<file path="src/rtl/tank_level_emulator.sv">
`default_nettype none
// tank_level_emulator: debounced fill/drain keys raise or lower a 0..6 level count shown as a thermometer word.
// Revision 1.0
module tank_level_emulator #(
  parameter int DEBOUNCE_CYCLES = 1_000_000,
  parameter int STEP_CYCLES     = 25_000_000
) (
  input  logic       Clk,
  input  logic       Rst_n,
  input  logic       FillBtn,
  input  logic       DrainBtn,
  input  logic       Hold,
  output logic [5:0] Levels,
  output logic       Filling,
  output logic       Draining,
  output logic       Reject
);

  localparam int DB_W = (DEBOUNCE_CYCLES > 2) ? $clog2(DEBOUNCE_CYCLES) : 1;
  localparam int ST_W = (STEP_CYCLES > 2) ? $clog2(STEP_CYCLES) : 1;
  localparam logic [DB_W-1:0] DB_LAST = DB_W'(DEBOUNCE_CYCLES - 1);
  localparam logic [ST_W-1:0] ST_LAST = ST_W'(STEP_CYCLES - 1);
  localparam logic [2:0] FULL  = 3'd6;
  localparam logic [2:0] EMPTY = 3'd0;

  typedef enum logic [1:0] {
    IDLE  = 2'd0,
    FILL  = 2'd1,
    DRAIN = 2'd2
  } state_t;

  logic [1:0] raw_keys;
  logic [1:0] press;   // bit 0 = fill, bit 1 = drain

  assign raw_keys = {DrainBtn, FillBtn};

  for (genvar k = 0; k < 2; k++) begin : g_key
    logic            sync1;
    logic            sync2;
    logic            accepted;
    logic [DB_W-1:0] db_cnt;

    always_ff @(posedge Clk or negedge Rst_n) begin
      if (!Rst_n) begin
        sync1    <= 1'b1;
        sync2    <= 1'b1;
        accepted <= 1'b1;
        db_cnt   <= '0;
      end else begin
        sync1 <= raw_keys[k];
        sync2 <= sync1;
        if (sync2 == accepted) begin
          db_cnt <= '0;
        end else if (db_cnt == DB_LAST) begin
          db_cnt   <= '0;
          accepted <= sync2;
        end else begin
          db_cnt <= db_cnt + DB_W'(1);
        end
      end
    end

    // Event fires in the cycle the new low value is accepted, so the FSM reacts on that same edge.
    assign press[k] = (sync2 != accepted) && (db_cnt == DB_LAST) && !sync2;
  end

  state_t          state;
  state_t          state_next;
  logic [2:0]      count;
  logic [2:0]      count_next;
  logic [ST_W-1:0] step_cnt;
  logic            step;
  logic            reject_next;
  logic [5:0]      levels_next;

  assign step = (state != IDLE) && !Hold && (step_cnt == ST_LAST);

  always_comb begin
    state_next  = state;
    count_next  = count;
    reject_next = 1'b0;
    if (press[0] && press[1]) begin
      state_next = IDLE;
    end else begin
      case (state)
        IDLE: begin
          if (press[0]) begin
            if (count != FULL) state_next = FILL;
            else               reject_next = 1'b1;
          end else if (press[1]) begin
            if (count != EMPTY) state_next = DRAIN;
            else                reject_next = 1'b1;
          end
        end
        FILL: begin
          if (press[0] || press[1]) begin
            state_next = IDLE;
          end else if (step && count != FULL) begin
            count_next = count + 3'd1;
            if (count == FULL - 3'd1) state_next = IDLE;
          end
        end
        DRAIN: begin
          if (press[0] || press[1]) begin
            state_next = IDLE;
          end else if (step && count != EMPTY) begin
            count_next = count - 3'd1;
            if (count == EMPTY + 3'd1) state_next = IDLE;
          end
        end
        default: state_next = IDLE;
      endcase
    end
  end

  always_comb begin
    levels_next = '0;
    for (int i = 0; i < 6; i++) begin
      levels_next[i] = (count_next > 3'(i));
    end
  end

  always_ff @(posedge Clk or negedge Rst_n) begin
    if (!Rst_n) begin
      state <= IDLE;
      count <= EMPTY;
    end else begin
      state <= state_next;
      count <= count_next;
    end
  end

  // Timer restarts on every state change, including auto-stop and manual stop.
  always_ff @(posedge Clk or negedge Rst_n) begin
    if (!Rst_n) begin
      step_cnt <= '0;
    end else if (state_next != state) begin
      step_cnt <= '0;
    end else if (state != IDLE && !Hold) begin
      step_cnt <= (step_cnt == ST_LAST) ? '0 : step_cnt + ST_W'(1);
    end
  end

  always_ff @(posedge Clk or negedge Rst_n) begin
    if (!Rst_n) begin
      Levels   <= 6'b000000;
      Filling  <= 1'b0;
      Draining <= 1'b0;
      Reject   <= 1'b0;
    end else begin
      Levels   <= levels_next;
      Filling  <= (state_next == FILL);
      Draining <= (state_next == DRAIN);
      Reject   <= reject_next;
    end
  end

endmodule
`default_nettype wire

</file>
<file path="config.mk">
export PLATFORM = ihp-sg13g2
export DESIGN_NAME = tank_level_emulator
export DESIGN_NICKNAME = d
export VERILOG_FILES = /design/src/rtl/tank_level_emulator.sv
export SDC_FILE = /design/constraint.sdc
export NUM_CORES = 1
export LEC_CHECK = 0
export CORE_MARGIN = 17
export CORE_UTILIZATION = 55
export DETAILED_ROUTE_END_ITERATION = 7
export DONT_BUFFER_PORTS = 1
export PLACE_DENSITY = 0.84
export SLEW_MARGIN = 20
export SYNTH_ARGS = -nofsm -noshare
export SYNTH_HDL_FRONTEND = slang
export SYNTH_SLANG_ARGS = --single-unit
</file>
<file path="constraint.sdc">
create_clock -name Clk -period 1.7 [get_ports Clk]
set_input_delay 0.425 -clock Clk [delete_from_list [all_inputs] [get_ports Clk]]
set_output_delay 0.425 -clock Clk [all_outputs]
set_load 0.005 [all_outputs]
</file>
==> results of run 1 <==
==> power groups by stage <==
stage	logic (mW)	registers (mW)	clock network (mW)
after global placement	0.0226	2.66	0
after floorplan	0.0197	2.66	0
after CTS	0.0236	2.63	1.28
after detailed placement	0.0234	2.66	0
after global routing	0.0265	2.63	1.37
final	0.0231	2.63	1.25
==> cell type report <==
class                      count  area (sq um)  area share
inverter                      18          99.8      0.0122
timing repair buffer          41           334      0.0408
clock inverter                14          76.2     0.00930
multi-input combinational    315          3260       0.398
clock buffer                  17           392      0.0478
sequential                    82          4030       0.492
==> critical path: cells and delay by family, from the launching register on <==
family / cells / cell delay [ps]
AO/OA/AOI/OAI: 2 / 290
flip-flops: 1 / 200
AND/OR/NAND/NOR: 5 / 890
buffers and inverters: 1 / 110
==> logic make-up (layout without fill, tap and decap cells) <==
family / count (synthesis) / count (layout) / share of synthesized area
buffers and inverters: 45 / 90 / 0.0516
XOR/XNOR: 65 / 65 / 0.124
multiplexers: 2 / 2 / 0.00476
flip-flops: 82 / 82 / 0.527
AO/OA/AOI/OAI: 18 / 18 / 0.0250
AND/OR/NAND/NOR: 230 / 230 / 0.268
==> cells in the mapped netlist (3+ instances only) <==
master / number / area [sq um]
a21o_1: 4 / 50.8
a21oi_1: 4 / 36.3
and2_1: 10 / 90.7
and4_1: 10 / 145
buf_1: 12 / 87.1
buf_2: 7 / 63.5
buf_4: 5 / 72.6
buf_8: 3 / 70.8
dfrbpq_1: 82 / 4020
inv_1: 17 / 92.5
nand2_1: 28 / 203
nand2b_1: 8 / 72.6
nand3_1: 22 / 200
nand4_1: 19 / 207
nor2_1: 81 / 588
nor2b_1: 10 / 90.7
nor3_1: 12 / 109
nor4_1: 12 / 131
o21ai_1: 7 / 63.5
or2_1: 8 / 72.6
xnor2_1: 29 / 421
xor2_1: 36 / 523
==> metrics by stage <==
stage / hold slack, ps / util / power, mW
5_1_grt: 83.2 / 0.617 / 4.02
2_1_floorplan: 184 / - / 2.68
4_1_cts: 112 / 0.605 / 3.93
3_5_place_dp: 184 / 0.568 / 2.68
3_3_place_gp: 185 / 0.568 / 2.68
6_report: 133 / 0.617 / 3.91
==> cell usage in the layout, fill, tap and decap left out, types with 2 or more instances in the layout <==
| master | count |
|---|---|
| buf_8 | 17 |
| buf_2 | 3 |
| nand2b_1 | 8 |
| a21o_1 | 4 |
| nor4_2 | 3 |
| nor2b_1 | 10 |
| buf_1 | 35 |
| mux2_1 | 2 |
| nand2_1 | 28 |
| nor3_2 | 3 |
| nand3_1 | 22 |
| a21oi_1 | 4 |
| nor3_1 | 10 |
| dfrbpq_2 | 9 |
| nand4_1 | 19 |
| or2_1 | 8 |
| buf_4 | 3 |
| and2_1 | 10 |
| xnor2_1 | 29 |
| xor2_1 | 36 |
| nor2_1 | 81 |
| inv_1 | 31 |
| and4_1 | 9 |
| o21ai_1 | 7 |
| or3_1 | 2 |
| nor4_1 | 10 |
| and3_1 | 2 |
| a221oi_1 | 2 |
| dfrbpq_1 | 73 |
==> worst paths after layout <==
kind | startpoint | endpoint | depth (start not counted)
max | step_cnt[1] | Levels[2] | 8
min | DrainBtn | g_key[1].sync1 | 1
max reg2reg | step_cnt[1] | Levels[2] | 8
min reg2reg | g_key[1].sync1 | g_key[1].sync2 | 0
max in group asynchronous | Rst_n | g_key[0].db_cnt[11] | 0
min in group asynchronous | Rst_n | g_key[1].sync1 | 0
==> flip-flops by register name, summed over array words and instances (netlist names) <==
register and flops:
Filling 1, Levels 5, g_key.accepted 2, Reject 1, step_cnt 25, g_key.sync1 2
g_key.sync2 2, g_key.db_cnt 40, count 3, Draining 1
==> routing by layer <==
layer,track usage,wire [um],up-vias
Metal1,-,-,1608
Metal2,0.181,6040,1430
Metal3,0.0978,4330,78
Metal4,0,516,0
Metal5,0,0,-
==> timing repair <==
item / 4_1_cts / 5_1_grt
endpoints found under the hold margin: 0 / 0
setup endpoints to repair: 28 / 35
setup buffers: 2 / 13
pin swaps: 2 / 14
gates resized for setup: 0 / 15
==> metrics, run 1 <==
clk slew on worst S/H paths=30 ps; num rows=30; switching part of the total=0.138; layout cell share with drive strength beyond 1=0.0862; DR pass1 iterations=5; Hold Vio Cnt, Final=0; Netlist Area Pre-Place=7630 sq um; status=complete, but fails checks; Die W=152 um; Clock Latency Late Sink=about 340 ps; Relative slew margins=0.875; # hold bufs at CTS=0; CP most frequent cell=nand4_1; Synth Flop Type=dfrbpq_1; WP data arrival=1820 ps; DP Worst Slack=-74.0 ps; Initial Util=0.574; Bufs on Longest Clock Path=2; Gate power share=0.006; CTS H-tree depth=4; WS Path Type=flop to flop; ant diodes=0; global-route wire length before repair=~18000 um; GRT Resource Usage Total=0.0671; RePlAce Congestion=~0.46; P_leak=361 nW; reg2reg setup slack=80 ps; initial antenna violation count=0; detailed-route wire length per cell=22.4 um; max incr delay on CP=220 ps; Die Y=approximately 150 um; final non-filler cell total=around 490; PortBufs=0; CTS tree=done; crit path max fanout=6; placed insts=441; die area=23000 sq um; antenna-violating nets left=0; Max Cap Viol=0; final setup vio count=0; internal power=between 3 and 4 mW; Synth Register Bits=82; crit end category=flop; final-layout fill cell count=654; I/O pin cnt=14; DP HPWL=7440 um; worst slew pin tran=~310 ps; starting DRC count in detailed routing=228; Slew Limit Fails=0; Tap Cells=0; largest net degree at the start of global routing=83; Final Skew=4.42 ps; Inserted Clock Buffers=17; drt via density=approximately 6.4; Seq pwr share=0.673; Worst setup SP type=flop; Area growth syn-to-layout=7.37%; cell area after layout=8190 sq um; PD cells=477 nW/um^2; max-fanout violation count=1; syn avg cell area=17.3 sq um; fin crit share=0.954; fin worst setup slack=about 78 ps; number of distinct library cells after synthesis=34; Final nets=480; drc violations=0; total number of vias=about 3.1k; min Tclk post-route=1620 ps; total gr overflow=0; Slowest-stage cell, CP=nand4_1; final WL=10900 um; number of global-route vias before repair=3086; Clock power frac=0.321; dpl cell area=7550 sq um; Core ar.=13300 sq um; syn_nets=447; YS warnings=1; Worst VDD drop=6370 uV; Cells after Synth=about 440; Sw Pwr=between 500 and 600 uW; failing checks=fanout limit; sequential area share after synthesis=0.527; cells along the critical path=nand4_1 -> nor4_2 -> nand4_1 -> buf_2 -> nor3_2 -> a21o_1 -> nand4_1 -> o21ai_1; Max Fclk=617 MHz; clk sinks=between 80 and 90; clock root cell=buf_4; Crit path required time=1900 ps; RSZ-0062 raised after global routing=true; setup tns final=0 ps; Hold Crit Class=input pin to flop
Note: power is estimated with default switching activity, not from simulation.
==> run 2: changes to the inputs <==
SETUP_SLACK_MARGIN = 0.4   (was default)
==> run 2 against run 1 <==
The run still ends with fanout limit unresolved. Clock skew rose by 1.6 ps. Non-clock buffer count up 40. Via count increased by 8.3%. Flip-flop and latch count did not move. Cell count increased by 8.4%. First-iteration DRC count grew 51%. Sequential share of layout area shrank 3.2 points. Total power is 0.52% higher. Critical path depth is 1 higher. Critical endpoint is now step_cnt[2]. Highest routed layer unchanged.
==> metrics, run 2 (synthesis results as in run 1) <==
Metal2 wire length=7200 um (+19%); ant diodes=0 (unchanged); worst r2r dst=step_cnt[2]; Seq pwr share=0.670 (-0.003); layout cell share with drive strength beyond 1=0.223 (+0.137); WL Metal4=794 um (+54%); max reg flops=40 (unchanged); final setup vio count=0 (unchanged); starting DRC count in detailed routing=344 (+51%); placed insts=439 (-0.45%); worst slew pin tran=315 ps (+2.60 ps); final WL=12600 um (+15%); DR pass1 iterations=4 (-1); clk sinks=82 (unchanged); Max Cap Viol=0 (unchanged); P_leak=334 nW (-7.5%); # hold bufs at CTS=0 (unchanged); Final nets=520 (+8.3%); Max Used Layer=Metal4; total gr overflow=0 (unchanged); Max Fclk=616 MHz (about the same); GRT Resource Usage Total=0.0749 (+0.00787); RePlAce Congestion=0.452 (-1.5%); number of global-route vias before repair=3178 (+3.0%); Clock Latency Late Sink=340 ps (about the same); CTS tree=done; Clock power frac=0.322 (about the same); switching part of the total=0.140 (+0.00127); most frequent cells in the layout=dfrbpq_1 (58), buf_1 (58), nor2_1 (55); Bufs on Longest Clock Path=2 (unchanged); Worst setup SP type=flop; Inserted Clock Buffers=17 (unchanged); Top reg by flops=g_key.db_cnt; initial antenna violation count=0 (unchanged); Final Skew=6.02 ps (+1.60 ps); depth of the most critical reg-to-reg path=9 (+1); Slew Limit Fails=0 (unchanged); die area=23000 sq um (unchanged); Relative slew margins=0.874 (-0.00104); clk slew on worst S/H paths=40 ps (about the same); WP data arrival=1840 ps (+20 ps); crit path from=step_cnt[20]; detailed-route wire length per cell=23.8 um (+6.4%); total number of vias=3375 (+8.3%); WS Path Type=flop to flop; Regs by FF count=g_key.db_cnt: 40 flops, step_cnt: 25 flops, Levels: 5 flops; status=complete, but fails checks; clock root cell=buf_4; reg2reg setup slack=80 ps (about the same); num rows=30 (unchanged); Worst VDD drop=5260 uV (-17%); Core ar.=13300 sq um (unchanged); dpl cell area=7640 sq um (+1.2%); internal power=3.38 mW (+0.37%); Hold Vio Cnt, Final=0 (unchanged); Die W=152 um (unchanged); DR WL Metal3=4570 um (+5.7%); Gate power share=0.008 (+0.002); Sw Pwr=549 uW (+1.4%); largest net degree at the start of global routing=83 (unchanged); drc violations=0 (unchanged); crit end category=flop; DP HPWL=7650 um (+2.9%); I/O pin cnt=14 (unchanged); crit path max fanout=8 (+2); global-route wire length before repair=20000 um (+10%); PortBufs=0 (unchanged); Initial Util=0.574 (unchanged); Crit path required time=1920 ps (+20 ps); min Tclk post-route=1620 ps (+0.763 ps); CTS H-tree depth=4 (unchanged); final non-filler cell total=528 (+8.4%); max-fanout violation count=1 (unchanged); CP endpoint=step_cnt[2]; Reg2Reg Launch Point=step_cnt[20]; failing checks=fanout limit; Die Y=152 um (unchanged); antenna-violating nets left=0 (unchanged); PD cells=446 nW/um^2 (-6.6%); Hold Crit Class=input pin to flop; RSZ-0062 raised after global routing=true; cell area after layout=8810 sq um (+7.6%); drt via density=6.39 (about the same); Tap Cells=0 (unchanged); Area growth syn-to-layout=15.5%; fin crit share=0.954 (about the same)
run 2: repair_timing:
action                     CTS  global route
pin swaps                   43            26
gates resized for setup     46            25
setup buffers               46            11
setup endpoints to repair   49            55
run 2: worst min path at each step:
stage	start	end	slack [ps]	depth (start not counted)
3_5_place_dp	g_key[1].sync1	g_key[1].sync2	190	0
5_1_grt	DrainBtn	g_key[1].sync1	100	1
6_report	DrainBtn	g_key[1].sync1	130	1
4_1_cts	DrainBtn	g_key[1].sync1	110	1
3_3_place_gp	g_key[1].sync1	g_key[1].sync2	190	0
2_1_floorplan	g_key[0].sync1	g_key[0].sync2	180	0
run 2: area by class of cell:
type	instances	area, sq um
fill	606	4470
sequential	82	4060
multi-input combinational	315	3450
timing repair buffer	81	724
clock buffer	18	399
inverter	18	99.8
clock inverter	14	76.2
run 2: critical path, stage by stage, from the launching register on:
cell and delay [ps]:
dfrbpq_2 190, nand3_1 130, nor4_2 200, nand4_1 140
buf_2 120, or4_1 180, a221oi_1 200, or2_2 200
buf_8 120, nor2_2 30
run 2: metal layers:
metal | track usage | up-vias
Metal1 | - | 1688
Metal2 | 0.217 | 1545
Metal3 | 0.0963 | 142
Metal4 | 0.00236 | 0
Metal5 | 0 | -
run 2: power by group through the flow:
stage	clock, mW	sequential (mW)	combinational [mW]
global route	1.37	2.63	0.0335
CTS	1.28	2.63	0.0289
floorplan	0	2.66	0.0197
finish	1.27	2.63	0.0302
global placement	0	2.66	0.0226
detailed placement	0	2.66	0.0235
run 2: through the flow:
stage | setup slack, ps | utilization | setup TNS, ps | power, mW | hold slack, ps
finish | 77.7 | 0.664 | 0 | 3.93 | 131
detailed placement | -2.19 | 0.575 | -6.60 | 2.68 | 188
global route | 13.1 | 0.664 | 0 | 4.04 | 96.9
global placement | 36.0 | 0.575 | 0 | 2.68 | 187
floorplan | 206 | - | 0 | 2.68 | 184
CTS | 175 | 0.648 | 0 | 3.94 | 111
==> run 3: changes to the inputs <==
PLACE_DENSITY = default   (was 0.84)
PLACE_DENSITY_LB_ADDON = 0.08   (was default)
==> run 3 against run 2 <==
The flow still finishes with violations (fanout limit). First-iteration DRC count fell by 55%. Design area rose by 0.78%. Wire length fell by 8.4%. Sequential power hardly changed. Critical path type unchanged. Largest cell class unchanged. Largest power group unchanged. Highest routed layer unchanged.
==> metrics, run 3 (synthesis results as in run 1) <==
final core utilization=0.669 (+0.00519); Crit path required time=1910 ps (about the same); Slew Limit Fails=0 (unchanged); P_leak=321 nW (-3.8%); global-route wire length before repair=18700 um (-6.7%); Hold Vio Cnt, Final=0 (unchanged); Final Skew=1.70 ps (-4.32 ps); Clock Latency Late Sink=330 ps (about the same); total number of vias=3210 (-4.9%); max incr delay on CP=200 ps (about the same); num rows=30 (unchanged); final WL=11500 um (-8.4%); failing checks=fanout limit; fin worst setup slack=83.3 ps (+5.58 ps); status=complete, but fails checks; crit path max fanout=6 (-2); Inserted Clock Buffers=17 (unchanged); Bufs on Longest Clock Path=2 (unchanged); WL Metal4=325 um (-59%); Relative slew margins=0.871 (-0.00295); Hold Crit Class=input pin to flop; final-layout fill cell count=648 (+6.9%); RSZ-0062 raised after global routing=true; Regs by FF count=g_key.db_cnt: 40 flops, step_cnt: 25 flops, Levels: 5 flops; Sw Pwr=533 uW (-2.8%); antenna-violating nets left=0 (unchanged); final non-filler cell total=540 (+2.3%); Die W=152 um (unchanged); ant diodes=0 (unchanged); DR WL Metal3=4820 um (+5.4%); max-fanout violation count=1 (unchanged); Core ar.=13300 sq um (unchanged); placed insts=446 (+1.6%); Final nets=532 (+2.3%); detailed-route wire length per cell=21.3 um (-10%); drt via density=5.94 (-7.0%); RePlAce Congestion=0.454 (+0.29%); starting DRC count in detailed routing=154 (-55%); CTS tree=done; clk sinks=82 (unchanged); internal power=3.38 mW (about the same); commonest non-fill, non-tap cell in the layout=buf_1; largest net degree at the start of global routing=83 (unchanged); CP top delay family=simple AND/OR/NAND/NOR gates; WS Path Type=flop to flop; crit path from=step_cnt[20]; number of global-route vias before repair=3145 (-1.0%); DP Worst Slack=13.6 ps (+15.8 ps); min Tclk post-route=1620 ps (-5.58 ps); max reg flops=40 (unchanged); initial antenna violation count=0 (unchanged); Metal2 wire length=6360 um (-12%); drc violations=0 (unchanged); Max Cap Viol=0 (unchanged); Worst setup SP type=flop; Gate power share=0.008 (about the same); # hold bufs at CTS=0 (unchanged); Area growth syn-to-layout=16.4%; clk slew on worst S/H paths=30 ps (about the same); DP HPWL=7430 um (-3.0%); Tap Cells=0 (unchanged); Reg2Reg Launch Point=step_cnt[20]; WP buf/inv=3 (+1); PD cells=441 nW/um^2 (-1.1%); Fin Hold WS=134 ps (+3.62 ps); CTS H-tree depth=4 (unchanged); GRT Resource Usage Total=0.0692 (-0.00575); Die Y=152 um (unchanged); I/O pin cnt=14 (unchanged); fin crit share=0.951 (-0.00328); Max Fclk=619 MHz (+0.35%); cells along the critical path=nand3_1 -> nor4_2 -> nand4_1 -> buf_2 -> nor3_2 -> buf_1 -> a21o_1 -> nand4_1 -> buf_2 -> o21ai_1; Slowest-stage cell, CP=dfrbpq_2; Max Used Layer=Metal4; hold_sp=DrainBtn; Top reg by flops=g_key.db_cnt; WP data arrival=1820 ps (-20 ps); die area=23000 sq um (unchanged); crit end category=flop; Initial Util=0.574 (unchanged); layout cell share with drive strength beyond 1=0.222 (-0.00126); Worst VDD drop=8800 uV (+67%); PortBufs=0 (unchanged); final setup vio count=0 (unchanged); DR pass1 iterations=4 (unchanged); clock root cell=buf_4; worst slew pin tran=323 ps (+7.40 ps); switching part of the total=0.136 (-0.00348); Clock power frac=0.319 (-0.003); most frequent cells in the layout=buf_1 (71), dfrbpq_1 (62), nor2_1 (54); total gr overflow=0 (unchanged); Seq pwr share=0.673 (+0.003)
## run 3: area by class of cell
cell class / instances / area (sq um) / area share
sequential: 82 / 4050 / 0.456
timing repair buffer: 93 / 780 / 0.0878
clock inverter: 14 / 76.2 / 0.00858
clock buffer: 18 / 399 / 0.0449
inverter: 18 / 105 / 0.0118
multi-input combinational: 315 / 3470 / 0.390
## run 3: timing repair
| item | 4_1_cts | 5_1_grt |
|---|---|---|
| endpoints found under the setup margin | 47 | 56 |
| gates cloned | 0 | 0 |
| pin swaps | 36 | 33 |
| gates resized for setup | 46 | 24 |
| setup buffers | 47 | 15 |
| endpoints found under the hold margin | 0 | 0 |
## run 3: layer usage
| metal | up-vias | global-route usage |
|---|---|---|
| Metal1 | 1710 | - |
| Metal2 | 1436 | 0.185 |
| Metal3 | 64 | 0.102 |
| Metal4 | 0 | 0 |
| Metal5 | - | 0 |
## run 3: power groups by stage
stage	clock [mW]	sequential (mW)	combinational, mW
finish	1.25	2.63	0.0330
global route	1.35	2.63	0.0362
CTS	1.27	2.63	0.0316
detailed placement	0	2.66	0.0242
global placement	0	2.66	0.0234
floorplan	0	2.66	0.0197
## run 3: stage by stage
stage / instance area (sq um) / total power, mW / TNS, ps
2_1_floorplan: 7760 / 2.68 / 0
3_3_place_gp: 7690 / 2.68 / 0
3_5_place_dp: 7690 / 2.68 / 0
4_1_cts: 8690 / 3.94 / 0
5_1_grt: 8880 / 4.01 / -26.1
6_report: 8880 / 3.91 / 0
## run 3: final timing paths
kind,end,slack (ps),cells past startpoint
min in group asynchronous,step_cnt[20],190,0
hold / removal,g_key[1].sync1,130,1
setup reg to reg,Levels[2],80,10
max in group asynchronous,Levels[0],1470,0
setup / recovery,Levels[2],80,10
hold reg to reg,g_key[1].sync2,190,0
